$ cat src/rtl/aes_cbc_stream_framer.sv
// aes_cbc_stream_framer
//   Feeds the iterative AES-256-CBC core. After a one-shot config handshake it
//   emits 128-bit beats in this order: key[127:0], key[255:128], IV, then the
//   payload packed four 32-bit words per block. tuser carries the encrypt
//   flag on every beat, and tlast marks the final block of the message.
//
// Ports
//   clk, rst              clock, asynchronous active-high reset
//   cfg_valid/cfg_ready   config handshake (ready only while idle)
//   cfg_key/iv/encrypt    AES-256 key, IV, direction (1 = encrypt)
//   s_axis_*              32-bit payload in, [31:24] is the earliest byte,
//                         tkeep left-justified and honoured on tlast only
//   m_axis_*              128-bit beats to the core, all registered
//   busy                  high whenever the framer is not idle
//
// Build option
//   AES_FRAMER_PKCS7_EN   when defined, encrypt messages get PKCS#7 padding
//                         (a full pad block when the message ends on a block
//                         boundary). Decrypt messages are never padded.
module aes_cbc_stream_framer (
    input  logic         clk,
    input  logic         rst,
    input  logic         cfg_valid,
    output logic         cfg_ready,
    input  logic [255:0] cfg_key,
    input  logic [127:0] cfg_iv,
    input  logic         cfg_encrypt,
    input  logic         s_axis_tvalid,
    output logic         s_axis_tready,
    input  logic [31:0]  s_axis_tdata,
    input  logic [3:0]   s_axis_tkeep,
    input  logic         s_axis_tlast,
    output logic         m_axis_tvalid,
    input  logic         m_axis_tready,
    output logic [127:0] m_axis_tdata,
    output logic [15:0]  m_axis_tkeep,
    output logic         m_axis_tlast,
    output logic         m_axis_tuser,
    output logic         busy
);
    localparam int WORDS_PER_BLOCK = 4;
    localparam int BYTE_CNT_W      = 5;

`ifdef AES_FRAMER_PKCS7_EN
    localparam logic PKCS7_EN = 1'b1;
`else
    localparam logic PKCS7_EN = 1'b0;
`endif

    typedef enum logic [6:0] {
        ST_IDLE   = 7'b0000001,
        ST_KEY_LO = 7'b0000010,
        ST_KEY_HI = 7'b0000100,
        ST_IV     = 7'b0001000,
        ST_FILL   = 7'b0010000,
        ST_BLOCK  = 7'b0100000,
        ST_PAD    = 7'b1000000
    } state_t;

    state_t                  state_reg, state_next;
    logic [127:0]            key_hi_reg, key_hi_next;
    logic [127:0]            iv_reg, iv_next;
    logic                    enc_reg, enc_next;
    logic [127:0]            block_reg, block_next;
    logic [1:0]              word_idx_reg, word_idx_next;
    logic [BYTE_CNT_W-1:0]   byte_cnt_reg, byte_cnt_next;
    logic                    last_reg, last_next;
    logic                    pad_pending_reg, pad_pending_next;
    logic                    tvalid_reg, tvalid_next;
    logic [127:0]            tdata_reg, tdata_next;
    logic [15:0]             tkeep_reg, tkeep_next;
    logic                    tlast_reg, tlast_next;
    logic                    tuser_reg, tuser_next;

    // Valid byte count of the incoming word: 4 unless it is the tlast word,
    // where 0000 means a full word and anything else counts leading ones.
    logic [2:0] word_bytes;
    always_comb begin
        word_bytes = 3'd4;
        if (s_axis_tlast && s_axis_tkeep != 4'b0000) begin
            if (!s_axis_tkeep[3])      word_bytes = 3'd0;
            else if (!s_axis_tkeep[2]) word_bytes = 3'd1;
            else if (!s_axis_tkeep[1]) word_bytes = 3'd2;
            else if (!s_axis_tkeep[0]) word_bytes = 3'd3;
        end
    end

    logic [31:0] word_masked;
    for (genvar gi = 0; gi < 4; gi++) begin : g_word_lane
        assign word_masked[31-8*gi -: 8] =
            (3'(gi) < word_bytes) ? s_axis_tdata[31-8*gi -: 8] : 8'h00;
    end

    logic [127:0] block_filled;
    always_comb begin
        block_filled = block_reg;
        for (int k = 0; k < WORDS_PER_BLOCK; k++) begin
            if (word_idx_reg == 2'(k)) block_filled[127-32*k -: 32] = word_masked;
        end
    end

    logic [BYTE_CNT_W-1:0] byte_total;
    logic                  do_pad;
    logic                  pad_after;
    logic [7:0]            pad_byte;
    logic [127:0]          block_out;
    logic [15:0]           keep_out;
    logic [15:0]           lane_valid;

    assign byte_total = byte_cnt_reg + {2'b00, word_bytes};
    assign do_pad     = PKCS7_EN && enc_reg && s_axis_tlast;
    assign pad_byte   = 8'd16 - {3'b000, byte_total};
    // A message ending exactly on a block boundary still needs a pad block.
    assign pad_after  = do_pad && (byte_total == 5'd16);

    // Byte lane gi of the outgoing block sits at [127-8*gi -: 8].
    for (genvar gi = 0; gi < 16; gi++) begin : g_block_lane
        assign lane_valid[gi] = (5'(gi) < byte_total);
        assign block_out[127-8*gi -: 8] = lane_valid[gi] ? block_filled[127-8*gi -: 8]
                                        : (do_pad ? pad_byte : 8'h00);
        assign keep_out[15-gi] = lane_valid[gi] | do_pad;
    end

    logic beat_done;
    assign beat_done = tvalid_reg && m_axis_tready;

    always_comb begin
        state_next       = state_reg;
        key_hi_next      = key_hi_reg;
        iv_next          = iv_reg;
        enc_next         = enc_reg;
        block_next       = block_reg;
        word_idx_next    = word_idx_reg;
        byte_cnt_next    = byte_cnt_reg;
        last_next        = last_reg;
        pad_pending_next = pad_pending_reg;
        tvalid_next      = tvalid_reg;
        tdata_next       = tdata_reg;
        tkeep_next       = tkeep_reg;
        tlast_next       = tlast_reg;
        tuser_next       = tuser_reg;
        case (state_reg)
            ST_IDLE: begin
                if (cfg_valid) begin
                    key_hi_next = cfg_key[255:128];
                    iv_next     = cfg_iv;
                    enc_next    = cfg_encrypt;
                    tuser_next  = cfg_encrypt;
                    tvalid_next = 1'b1;
                    tdata_next  = cfg_key[127:0];
                    tkeep_next  = 16'hFFFF;
                    tlast_next  = 1'b0;
                    state_next  = ST_KEY_LO;
                end
            end
            ST_KEY_LO: begin
                if (beat_done) begin
                    tdata_next = key_hi_reg;
                    state_next = ST_KEY_HI;
                end
            end
            ST_KEY_HI: begin
                if (beat_done) begin
                    tdata_next = iv_reg;
                    state_next = ST_IV;
                end
            end
            ST_IV: begin
                if (beat_done) begin
                    tvalid_next      = 1'b0;
                    word_idx_next    = 2'd0;
                    byte_cnt_next    = '0;
                    block_next       = '0;
                    last_next        = 1'b0;
                    pad_pending_next = 1'b0;
                    state_next       = ST_FILL;
                end
            end
            ST_FILL: begin
                if (s_axis_tvalid) begin
                    block_next    = block_filled;
                    byte_cnt_next = byte_total;
                    word_idx_next = word_idx_reg + 2'd1;
                    if (word_idx_reg == 2'(WORDS_PER_BLOCK-1) || s_axis_tlast) begin
                        tvalid_next      = 1'b1;
                        tdata_next       = block_out;
                        tkeep_next       = keep_out;
                        tlast_next       = s_axis_tlast && !pad_after;
                        last_next        = s_axis_tlast;
                        pad_pending_next = pad_after;
                        state_next       = ST_BLOCK;
                    end
                end
            end
            ST_BLOCK: begin
                if (beat_done) begin
                    if (pad_pending_reg) begin
                        tdata_next       = {16{8'h10}};
                        tkeep_next       = 16'hFFFF;
                        tlast_next       = 1'b1;
                        pad_pending_next = 1'b0;
                        state_next       = ST_PAD;
                    end else if (last_reg) begin
                        tvalid_next = 1'b0;
                        tlast_next  = 1'b0;
                        state_next  = ST_IDLE;
                    end else begin
                        tvalid_next   = 1'b0;
                        word_idx_next = 2'd0;
                        byte_cnt_next = '0;
                        block_next    = '0;
                        state_next    = ST_FILL;
                    end
                end
            end
            ST_PAD: begin
                if (beat_done) begin
                    tvalid_next = 1'b0;
                    tlast_next  = 1'b0;
                    state_next  = ST_IDLE;
                end
            end
            default: state_next = ST_IDLE;
        endcase
    end

    always_ff @(posedge clk or posedge rst) begin
        if (rst) begin
            state_reg       <= ST_IDLE;
            key_hi_reg      <= '0;
            iv_reg          <= '0;
            enc_reg         <= 1'b0;
            block_reg       <= '0;
            word_idx_reg    <= '0;
            byte_cnt_reg    <= '0;
            last_reg        <= 1'b0;
            pad_pending_reg <= 1'b0;
            tvalid_reg      <= 1'b0;
            tdata_reg       <= '0;
            tkeep_reg       <= '0;
            tlast_reg       <= 1'b0;
            tuser_reg       <= 1'b0;
        end else begin
            state_reg       <= state_next;
            key_hi_reg      <= key_hi_next;
            iv_reg          <= iv_next;
            enc_reg         <= enc_next;
            block_reg       <= block_next;
            word_idx_reg    <= word_idx_next;
            byte_cnt_reg    <= byte_cnt_next;
            last_reg        <= last_next;
            pad_pending_reg <= pad_pending_next;
            tvalid_reg      <= tvalid_next;
            tdata_reg       <= tdata_next;
            tkeep_reg       <= tkeep_next;
            tlast_reg       <= tlast_next;
            tuser_reg       <= tuser_next;
        end
    end

    // Config ready is forced low during reset, not just by the idle state.
    assign cfg_ready     = (state_reg == ST_IDLE) && !rst;
    assign s_axis_tready = (state_reg == ST_FILL);
    assign busy          = (state_reg != ST_IDLE);
    assign m_axis_tvalid = tvalid_reg;
    assign m_axis_tdata  = tdata_reg;
    assign m_axis_tkeep  = tkeep_reg;
    assign m_axis_tlast  = tlast_reg;
    assign m_axis_tuser  = tuser_reg;
endmodule

$ cat config.mk
export PLATFORM = ihp-sg13g2
export DESIGN_NAME = aes_cbc_stream_framer
export DESIGN_NICKNAME = d
export VERILOG_FILES = /design/src/rtl/aes_cbc_stream_framer.sv
export SDC_FILE = /design/constraint.sdc
export NUM_CORES = 1
export LEC_CHECK = 0
export ABC_AREA = 1
export BUFFER_PORTS_ARGS = -buffer_cell sg13g2_buf_2
export CORE_MARGIN = 24
export CORE_UTILIZATION = 55
export DETAILED_ROUTE_END_ITERATION = 12
export PLACE_DENSITY = 0.81
export SLEW_MARGIN = 20
export SYNTH_ARGS = -nofsm -noshare
export SYNTH_HDL_FRONTEND = slang
export SYNTH_SLANG_ARGS = --single-unit
export TNS_END_PERCENT = 20
$ cat constraint.sdc
create_clock -name clk -period 12.35 [get_ports clk]
set_input_delay 0.6175 -clock clk [delete_from_list [all_inputs] [get_ports clk]]
set_output_delay 0.6175 -clock clk [all_outputs]
set_load 0.03 [all_outputs]
==> results.ini, run 1 <==
[logic_synthesis]
synthDistinctLibCells = 34
syn_area_per_cell_um2 = 18.74
ys_seq_elements = 545
synthTopCellsByArea = dfrbpq_1 55%, mux2_1 11%, a22oi_1 4.3%
synthesis.area_um2 = 48210
synthFlopType = dfrbpq_1
ys_seq_area_frac = 0.5539
post-synth-top-count-cell = dfrbpq_1
synth_top_area_cell = dfrbpq_1
syn_inst = 2572
synth.net_count = 2999
synthTopCellsByCount = 545 x dfrbpq_1, 300 x mux2_1, 235 x inv_1, 214 x a21oi_1, 211 x nor2_1
synth_top_area_share = 0.5539
ys_warn_count = 1

[placement]
gp_congestion = 0.5974
portBuffers = 576
hpwl_um = 106300

[run_status]
violations = max-fanout violations
status = finished with violations

[clocking]
clkTransAtPathRegs_ps = 30
cts_tree = built
cts.sinks = 545
h-tree-depth = 4
root_buffer = buf_16
cts_setup_buffers = 0
cts_resized = 0
hold_buffers = 0
cts.path.max_buffers = 3
clock_latency_ps = 330
numCtsBuffers = 86

[run]
cap_violations = 0

[route]
routed.top_layer = Metal5
dr_wl_metal3_um = 58020
vias = 22856
finalWirelength_um = 131700
ant_nets = 0
avgViaCountPerCell = 6.734
dr.pass1.iters = 5
avgRoutedWirePerCell_um = 38.81
dr_wl_metal4_um = 8554
drt_iter0_drc = 1727
drt-metal2-wl_um = 64990
drc = 0

[worst_setup_path]
crit_required_ps = 12560
crit_path_end_kind = flip-flop
critPathLaunchType = flip-flop
worstPathCellList = inv_2 -> nand2_2 -> nor2_1 -> inv_2 -> nand2_1 -> nor2_1 -> inv_8 -> nor2_1 -> nor2_2 -> nor2b_2 -> buf_1 -> buf_1 -> buf_1 -> buf_1 -> buf_1 -> and3_1 -> a21oi_2
critical_path.slowest_cell = nor2_1
crit_type = reg -> reg
path_max_fanout = 8
arrival_ps = 3010
max_stage_delay_ps = 320
critPathMostFrequentCell = buf_1

[power]
ir_drop_v = 0.001887
p_leak_nw = 2212
p_per_area_nw_per_um2 = 131.1
total_power_mw = 7.598

[global_routing]
grt_pass1_vias = 23224
antenna_found_initial = 2
grt_usage = 0.1407
grt_overflow = 0
grt_first_pass_wirelength_um = 187500
grt_max_degree = 17

[die]
die-area_um2 = 118400
core_area_um2 = 86060
rows = 77
start_util = 0.5602
dieHeight_um = 344.1
ios = 577
dieWidth_um = 344.1
taps = 0

[sta]
drv_fanout = 1
drv_slew = 0
fmax_mhz = 357.4
finClkSkew_ps = 13.39
rsz0062_at_grt = no
slew_headroom = 0.7509
finalHoldViolCount = 0
setup_viol = 0
worst_slew_pin_slew_ps = 624.6
fin_crit_ps = 2798
finalCritPeriodShare = 0.2266
timing.setup.tns_ps = 0

[cells_and_area]
nets = 3810
num-fill-cells = 3868
seqCellArea_um2 = 26700
multiInputGateArea_um2 = 17690
area_delta_synth_final_pct = 20.22
antenna_cells = 0
layout-drive-gt1-share = 0.2316

[hold_path]
hp-class = reg -> reg

-- final timing paths --
check / startpoint / to / slack [ps] / cells after the start
worst min-delay path: key_hi_reg[45] / key_hi_reg[45] / 290 / 2
worst min register to register: key_hi_reg[45] / key_hi_reg[45] / 290 / 2
max in group asynchronous: rst / key_hi_reg[100] / 9910 / 9
min in group asynchronous: rst / m_axis_tdata[17] / 660 / 2
worst max-delay path: state_reg[1] / m_axis_tdata[117] / 9550 / 17
worst max register to register: state_reg[1] / m_axis_tdata[117] / 9550 / 17
-- logic make-up (layout without fill, tap and decap cells) --
family / count (synthesis) / after routing / share of synthesized area
and+or+nand+nor: 663 / 663 / 0.1199
AOI/OAI and AO/OA: 616 / 616 / 0.1329
DFF: 545 / 545 / 0.5539
buffers and inverters: 444 / 1266 / 0.07916
muxes: 300 / 300 / 0.1129
xor gates and xnor gates: 4 / 4 / 0.001205
-- cell usage in the layout, fill, tap and decap left out, drive strengths merged --
| cell type | n |
|---|---|
| buf | 1016 |
| nand4 | 7 |
| and3 | 72 |
| nand3b | 1 |
| dfrbpq | 545 |
| o21ai | 121 |
| a21o | 6 |
| nand3 | 64 |
| a21oi | 243 |
| nor3 | 3 |
| nor4 | 4 |
| mux2 | 300 |
| nand2 | 212 |
| a22oi | 191 |
| nor2b | 65 |
| a221oi | 55 |
| nor2 | 224 |
| nand2b | 11 |
| xnor2 | 4 |
| inv | 250 |
-- metrics by stage --
step / cell area, um^2 / instances / utilization / hold WS (ps) / setup WS [ps]
detailed placement: 53510 / 3295 / 0.6217 / 283.1 / 9393
floorplan: 48210 / 2572 / - / 266.1 / 2377
global route: 57960 / 3394 / 0.6734 / 297.5 / 9345
global placement: 53510 / 3295 / 0.6217 / 276.4 / 9520
finish: 57960 / 3394 / 0.6734 / 290.3 / 9552
CTS: 57960 / 3394 / 0.6734 / 290.1 / 9608
-- worst max-delay path, delay by kind of cell, from the launching register on --
family	cells	cell delay, ps
buffers and inverters	8	1310
and+or+nand+nor	8	1110
DFF	1	190
AOI/OAI and AO/OA	1	60
-- metal layers --
metal,GRT usage,vias up
Metal5,0,-
Metal4,0.01427,22
Metal3,0.2214,865
Metal2,0.3402,11029
Metal1,-,10940
-- layout make-up --
| cell class | count | area share |
|---|---|---|
| clock buffer | 98 | 0.07670 |
| inverter | 249 | 0.02426 |
| multi-input combinational | 1583 | 0.3053 |
| sequential | 545 | 0.4607 |
| timing repair buffer | 918 | 0.1330 |
| clock inverter | 1 | 0.00009392 |
-- where the power goes --
| group | switching [mW] | internal (mW) |
|---|---|---|
| combinational | 1.40 | 0.900 |
| sequential | 0.242 | 3.36 |
| clock | 0.551 | 1.15 |
No activity file was read; power rests on OpenSTA's default activity.
==> inputs of run 2 (changes only) <==
--- a/config.mk
+++ b/config.mk
@@ -8,9 +8,9 @@
 export ABC_AREA = 1
 export BUFFER_PORTS_ARGS = -buffer_cell sg13g2_buf_2
 export CORE_MARGIN = 24
-export CORE_UTILIZATION = 55
+export CORE_UTILIZATION = 50
 export DETAILED_ROUTE_END_ITERATION = 12
-export PLACE_DENSITY = 0.81
+export PLACE_DENSITY = 0.78
 export SLEW_MARGIN = 20
 export SYNTH_ARGS = -nofsm -noshare
 export SYNTH_HDL_FRONTEND = slang
==> constraint.sdc (replaced) <==
create_clock -name clk -period 2.5 [get_ports clk]
set_input_delay 0.125 -clock clk [delete_from_list [all_inputs] [get_ports clk]]
set_output_delay 0.125 -clock clk [all_outputs]
set_load 0.03 [all_outputs]
==> run 2 against run 1 <==
Compared with the run above:
- the run still ends with max-fanout violations unresolved
- setup slack got worse by 9300 ps
- final cell count is 9.8% higher
- sequential power rose to 5.0 times the previous value
- via count increased by 7.8%
- design area is 8.9% higher
- global-route usage increased by 0.37 points
- die area up 8.6%
- clock power grew to 5.0 times the previous value
- sequential share of layout area decreased by 3.8 points
- routed wire length grew 12%
- worst hold slack worse by 200 ps
- flip-flop and latch count stayed put
- highest routed layer unchanged
==> results.ini, run 2 (synthesized netlist as in run 1, its figures left out) <==
[sta]
fin_crit_ps = 2255  ; -543.5 ps
finalHoldViolCount = 0  ; unchanged
timing.setup.tns_ps = 0  ; unchanged
setup_viol = 0  ; unchanged
drv_slew = 0  ; unchanged
worst_slew_pin_slew_ps = 562.4  ; -62.19 ps
fmax_mhz = 443.5  ; +24%
finClkSkew_ps = 33.57  ; +20.18 ps
rsz0062_at_grt = no
slew_headroom = 0.7757  ; +0.02480
drv_fanout = 1  ; unchanged
layout_setup_ws_ps = 245.3  ; -9306 ps
finalCritPeriodShare = 0.9019  ; +0.6753

[hold_path]
worstHoldStart = cfg_key[33]
hp-class = in -> reg
holdPathStages = 4  ; +2

[die]
core_area_um2 = 94940  ; +10%
dieHeight_um = 358.5  ; +4.2%
ios = 577  ; unchanged
rows = 81  ; +5.2%
die-area_um2 = 128500  ; +8.6%
taps = 0  ; unchanged
dieWidth_um = 358.5  ; +4.2%
start_util = 0.5078  ; -0.05239

[worst_setup_path]
path_depth = 12  ; -5
cp-startpoint = state_reg[2]
max_stage_delay_ps = 300  ; -20 ps
crit_path_end_kind = flip-flop
critical_path.slowest_cell = buf_1
critical_path_buf_inv_count = 4  ; -4
ff2ff_path_depth = 12  ; -5
worstPathCellList = nand2b_2 -> nor2_2 -> nand2_1 -> nand2_1 -> nor2_1 -> buf_2 -> buf_1 -> buf_1 -> buf_1 -> a22oi_1 -> and3_1 -> a22oi_1
critPathMostFrequentCell = buf_1
arrival_ps = 2450  ; -560 ps
critPathLaunchType = flip-flop
path_max_fanout = 8  ; unchanged
r2r-start = state_reg[2]
crit_type = reg -> reg
crit_required_ps = 2690  ; -9870 ps
critPathTopFamily = buffers and inverters

[route]
dr.pass1.iters = 7  ; +2
avgRoutedWirePerCell_um = 39.68  ; +2.2%
dr_wl_metal3_um = 71300  ; +23%
vias = 24645  ; +7.8%
ant_nets = 0  ; unchanged
drt-metal2-wl_um = 68130  ; +4.8%
drc = 0  ; unchanged
drt_iter0_drc = 1969  ; +14%
avgViaCountPerCell = 6.613  ; -1.8%
routed.top_layer = Metal5
dr_wl_metal4_um = 8099  ; -5.3%
finalWirelength_um = 147900  ; +12%

[global_routing]
grt_first_pass_wirelength_um = 206400  ; +10%
grt_max_degree = 17  ; unchanged
grt_pass1_vias = 24788  ; +6.7%
grt_usage = 0.1444  ; +0.003707
antenna_found_initial = 0  ; -2
grt_overflow = 0  ; unchanged

[clocking]
clkTransAtPathRegs_ps = 20  ; about the same
cts.sinks = 545  ; unchanged
h-tree-depth = 4  ; unchanged
root_buffer = buf_16
hold_buffers = 258  ; +258
clock_latency_ps = 350  ; +20 ps
cts_setup_buffers = 0  ; unchanged
cts_tree = built
numCtsBuffers = 86  ; unchanged
cts_resized = 0  ; unchanged
cts.path.max_buffers = 3  ; unchanged

[cells_and_area]
final_common_cell = buf_2
layout-drive-gt1-share = 0.2187  ; -0.01291
nets = 4143  ; +8.7%
final_cell_mix = 596 x buf_2, 545 x dfrbpq_1, 361 x buf_1
area_delta_synth_final_pct = 30.88
final_util = 0.6646  ; -0.008884
antenna_cells = 0  ; unchanged
design_area_um2 = 63090  ; +8.9%

[placement]
dpl_worst_slack_ps = 348.2  ; -9045 ps
gp_congestion = 0.6134  ; +2.7%
postPlaceCellArea_um2 = 53970  ; +0.87%
hpwl_um = 109400  ; +2.9%
portBuffers = 576  ; unchanged

[power]
p_leak_nw = 2578  ; +17%
ir_drop_v = 0.01373  ; +630%
p_per_area_nw_per_um2 = 608.9  ; +360%

[run]
cap_violations = 0  ; unchanged

[run_status]
violations = max-fanout violations
status = finished with violations

==> run 2: cell types whose count changed in the layout (fill, tap and decap cells not counted) <==
| cell | change |
|---|---|
| inv_8 | +1 |
| buf_8 | +2 |
| buf_4 | +6 |
| buf_1 | +19 |
| inv_1 | -1 |
| buf_2 | +20 |
| dlygate4sd3_1 | +286 |
==> run 2: path summary, 6_finish.rpt <==
kind	to	slack [ps]
setup / recovery	m_axis_tdata[87]	250
min in group asynchronous	m_axis_tkeep[5]	170
setup reg to reg	m_axis_tdata[87]	250
hold / removal	m_axis_tdata[33]	90
hold reg to reg	key_hi_reg[62]	290
max in group asynchronous	m_axis_tdata[98]	1430
==> run 2: per-layer routing <==
metal | vias up | GRT usage
Metal1 | 11616 | -
Metal2 | 11892 | 0.3231
Metal3 | 1113 | 0.2515
Metal4 | 24 | 0.009370
Metal5 | - | 0.0007707
==> run 2: power by group <==
part	internal (mW)	switching, mW
clock	5.69	2.80
sequential	16.6	1.31
combinational	4.83	7.20
==> run 2: cell type report <==
cell class | instances | area [um^2]
inverter | 249 | 1419
timing repair buffer | 1251 | 12830
clock buffer | 98 | 4445
sequential | 545 | 26700
multi-input combinational | 1583 | 17690
clock inverter | 1 | 5.443
fill | 4114 | 31850
==> run 2: worst register-to-register path: cells and delay by family (launching register included) <==
| kind | cells | stage delay [ps] |
|---|---|---|
| compound gates | 2 | 170 |
| simple gates | 6 | 750 |
| flops | 1 | 210 |
| buf+inv | 4 | 950 |
==> run 2: through the flow <==
stage	hold WS (ps)	power (mW)	std cells
final	91.53	38.42	3727
after global placement	278.1	28.77	3342
after global routing	-9.271	39.79	3727
after detailed placement	284.1	29.24	3342
after floorplan	239.1	26.26	2572
after CTS	14.07	37.93	3699
==> inputs of run 3 (changes only) <==
--- a/config.mk
+++ b/config.mk
@@ -10,7 +10,7 @@
 export CORE_MARGIN = 24
 export CORE_UTILIZATION = 50
 export DETAILED_ROUTE_END_ITERATION = 12
-export PLACE_DENSITY = 0.78
+export PLACE_DENSITY_LB_ADDON = 0.08
 export SLEW_MARGIN = 20
 export SYNTH_ARGS = -nofsm -noshare
 export SYNTH_HDL_FRONTEND = slang
==> run 3 against run 2 <==
Compared with the run above:
- total power decreased by 0.92%
- critical endpoint is now m_axis_tdata[107]
- largest power group unchanged
- critical path type unchanged
- non-clock buffer count increased by 37
- final cell count increased by 0.99%
- critical path depth increased by 2
- the run still ends with max-fanout violations unresolved
- combinational power about the same
==> results.ini, run 3 (synthesized netlist as in run 1, its figures left out) <==
[run_status]
status = finished with violations
violations = max-fanout violations

[die]
die-area_um2 = 128500  ; unchanged
taps = 0  ; unchanged
ios = 577  ; unchanged
dieWidth_um = 358.5  ; unchanged
rows = 81  ; unchanged
core_area_um2 = 94940  ; unchanged
dieHeight_um = 358.5  ; unchanged
start_util = 0.5078  ; unchanged

[worst_setup_path]
critPathLaunchType = flip-flop
critPathTopFamily = simple AND/OR/NAND/NOR gates
ff2ff_path_depth = 14  ; +2
crit_type = reg -> reg
worstPathCellList = nand2b_2 -> nor2_2 -> nand2_1 -> nand2_1 -> nor2_1 -> inv_8 -> nor2_1 -> nor2_2 -> nor2b_2 -> inv_4 -> buf_1 -> buf_1 -> nor2b_1 -> a21oi_2
critical_path.slowest_cell = nor2b_2
arrival_ps = 2370  ; -80 ps
r2r-start = state_reg[2]
critical_path_buf_inv_count = 4  ; unchanged
reg2reg_to = m_axis_tdata[107]
max_stage_delay_ps = 260  ; -40 ps
r2r_setup_slack_ps = 340  ; +100 ps
crit_path_end_kind = flip-flop
path_max_fanout = 7  ; -1
crit_required_ps = 2710  ; +20 ps

[placement]
hpwl_um = 107100  ; -2.1%
postPlaceCellArea_um2 = 54030  ; +0.11%
gp_congestion = 0.6014  ; -2.0%
placedCellCount = 3356  ; +0.42%
portBuffers = 576  ; unchanged

[route]
vias = 23483  ; -4.7%
dr_wl_metal4_um = 4192  ; -48%
avgRoutedWirePerCell_um = 37.13  ; -6.4%
avgViaCountPerCell = 6.239  ; -5.7%
ant_nets = 0  ; unchanged
drt-metal2-wl_um = 66940  ; -1.7%
finalWirelength_um = 139800  ; -5.5%
drt_iter0_drc = 1382  ; -30%
dr_wl_metal3_um = 68490  ; -3.9%
dr.pass1.iters = 5  ; -2
drc = 0  ; unchanged
routed.top_layer = Metal5

[cells_and_area]
multiInputGateArea_um2 = 17690  ; unchanged
nets = 4180  ; +0.89%
seqCellArea_um2 = 26700  ; unchanged
num-fill-cells = 4340  ; +5.5%
area_delta_synth_final_pct = 31.78
antenna_cells = 0  ; unchanged
layout-drive-gt1-share = 0.2157  ; -0.002947
stdcell_count = 3764  ; +0.99%
final_common_cell = buf_2
final_cell_mix = 598 x buf_2, 545 x dfrbpq_1, 378 x buf_1
design_area_um2 = 63530  ; +0.69%

[clocking]
clkTransAtPathRegs_ps = 30  ; about the same
h-tree-depth = 4  ; unchanged
cts_setup_buffers = 0  ; unchanged
numCtsBuffers = 86  ; unchanged
clock_latency_ps = 350  ; about the same
cts_tree = built
cts_resized = 0  ; unchanged
cts.sinks = 545  ; unchanged
cts.path.max_buffers = 3  ; unchanged
hold_buffers = 257  ; -0.39%
root_buffer = buf_16

[global_routing]
grt_overflow = 0  ; unchanged
grt_pass1_vias = 24482  ; -1.2%
grt_max_degree = 17  ; unchanged
grt_usage = 0.1354  ; -0.008972
grt_first_pass_wirelength_um = 195800  ; -5.1%
antenna_found_initial = 0  ; unchanged

[sta]
setup_viol = 0  ; unchanged
finalHoldViolCount = 0  ; unchanged
drv_slew = 0  ; unchanged
fmax_mhz = 463.7  ; +4.5%
fin_crit_ps = 2157  ; -98.07 ps
hold_slack_ps = 90.58  ; -0.9496 ps
drv_fanout = 1  ; unchanged
slew_headroom = 0.7994  ; +0.02371
finalCritPeriodShare = 0.8627  ; -0.03923
rsz0062_at_grt = no
timing.setup.tns_ps = 0  ; unchanged
finClkSkew_ps = 27.49  ; -6.077 ps
worst_slew_pin_slew_ps = 503.0  ; -59.46 ps

[hold_path]
worstHoldStart = cfg_key[98]
holdPathStages = 4  ; unchanged
min_to = m_axis_tdata[98]
hp-class = in -> reg

[power]
ir_drop_v = 0.01260  ; -8.2%
p_leak_nw = 2510  ; -2.7%
p_per_area_nw_per_um2 = 599.1  ; -1.6%

[run]
cap_violations = 0  ; unchanged

==> run 3: stage by stage <==
stage	total power, mW	util	worst slack (ps)
2_1_floorplan	26.26	-	972.4
3_3_place_gp	28.88	0.5691	438.5
3_5_place_dp	29.19	0.5691	366.0
4_1_cts	37.91	0.6602	353.8
5_1_grt	39.70	0.6692	74.98
6_report	38.06	0.6692	343.4
==> run 3: layout make-up <==
| type | count | share of cell area |
|---|---|---|
| Clock buffer | 98 | 0.06997 |
| Clock inverter | 1 | 0.00008568 |
| Inverter | 249 | 0.02233 |
| Multi-Input combinational cell | 1583 | 0.2785 |
| Sequential cell | 545 | 0.4203 |
| Timing Repair Buffer | 1288 | 0.2088 |
==> run 3: worst min-delay path, delay by kind of cell <==
kind / cells / cell delay [ps]
compound gates: 1 / 50
simple gates: 2 / 140
buf+inv: 1 / 60
==> run 3: per-layer routing <==
metal,up-vias,global-route usage
Metal5,-,0
Metal3,573,0.2443
Metal2,11227,0.2996
Metal1,11674,-
Metal4,9,0.002499
==> run 3: how the worst max path moves through the flow <==
stage / cells past startpoint / slack [ps] / to / from
finish: 14 / 340 / m_axis_tdata[107] / state_reg[2]
global route: 14 / 70 / m_axis_tdata[106] / state_reg[2]
CTS: 13 / 350 / m_axis_tdata[47] / state_reg[2]
detailed placement: 13 / 370 / m_axis_tdata[47] / state_reg[2]
global placement: 14 / 440 / m_axis_tdata[107] / state_reg[2]
floorplan: 1 / 970 / block_reg[0] / rst
==> run 3: power by group <==
group	switching, mW	internal, mW
sequential	1.25	16.6
clock	2.77	5.69
combinational	6.91	4.84
total	10.9	27.1
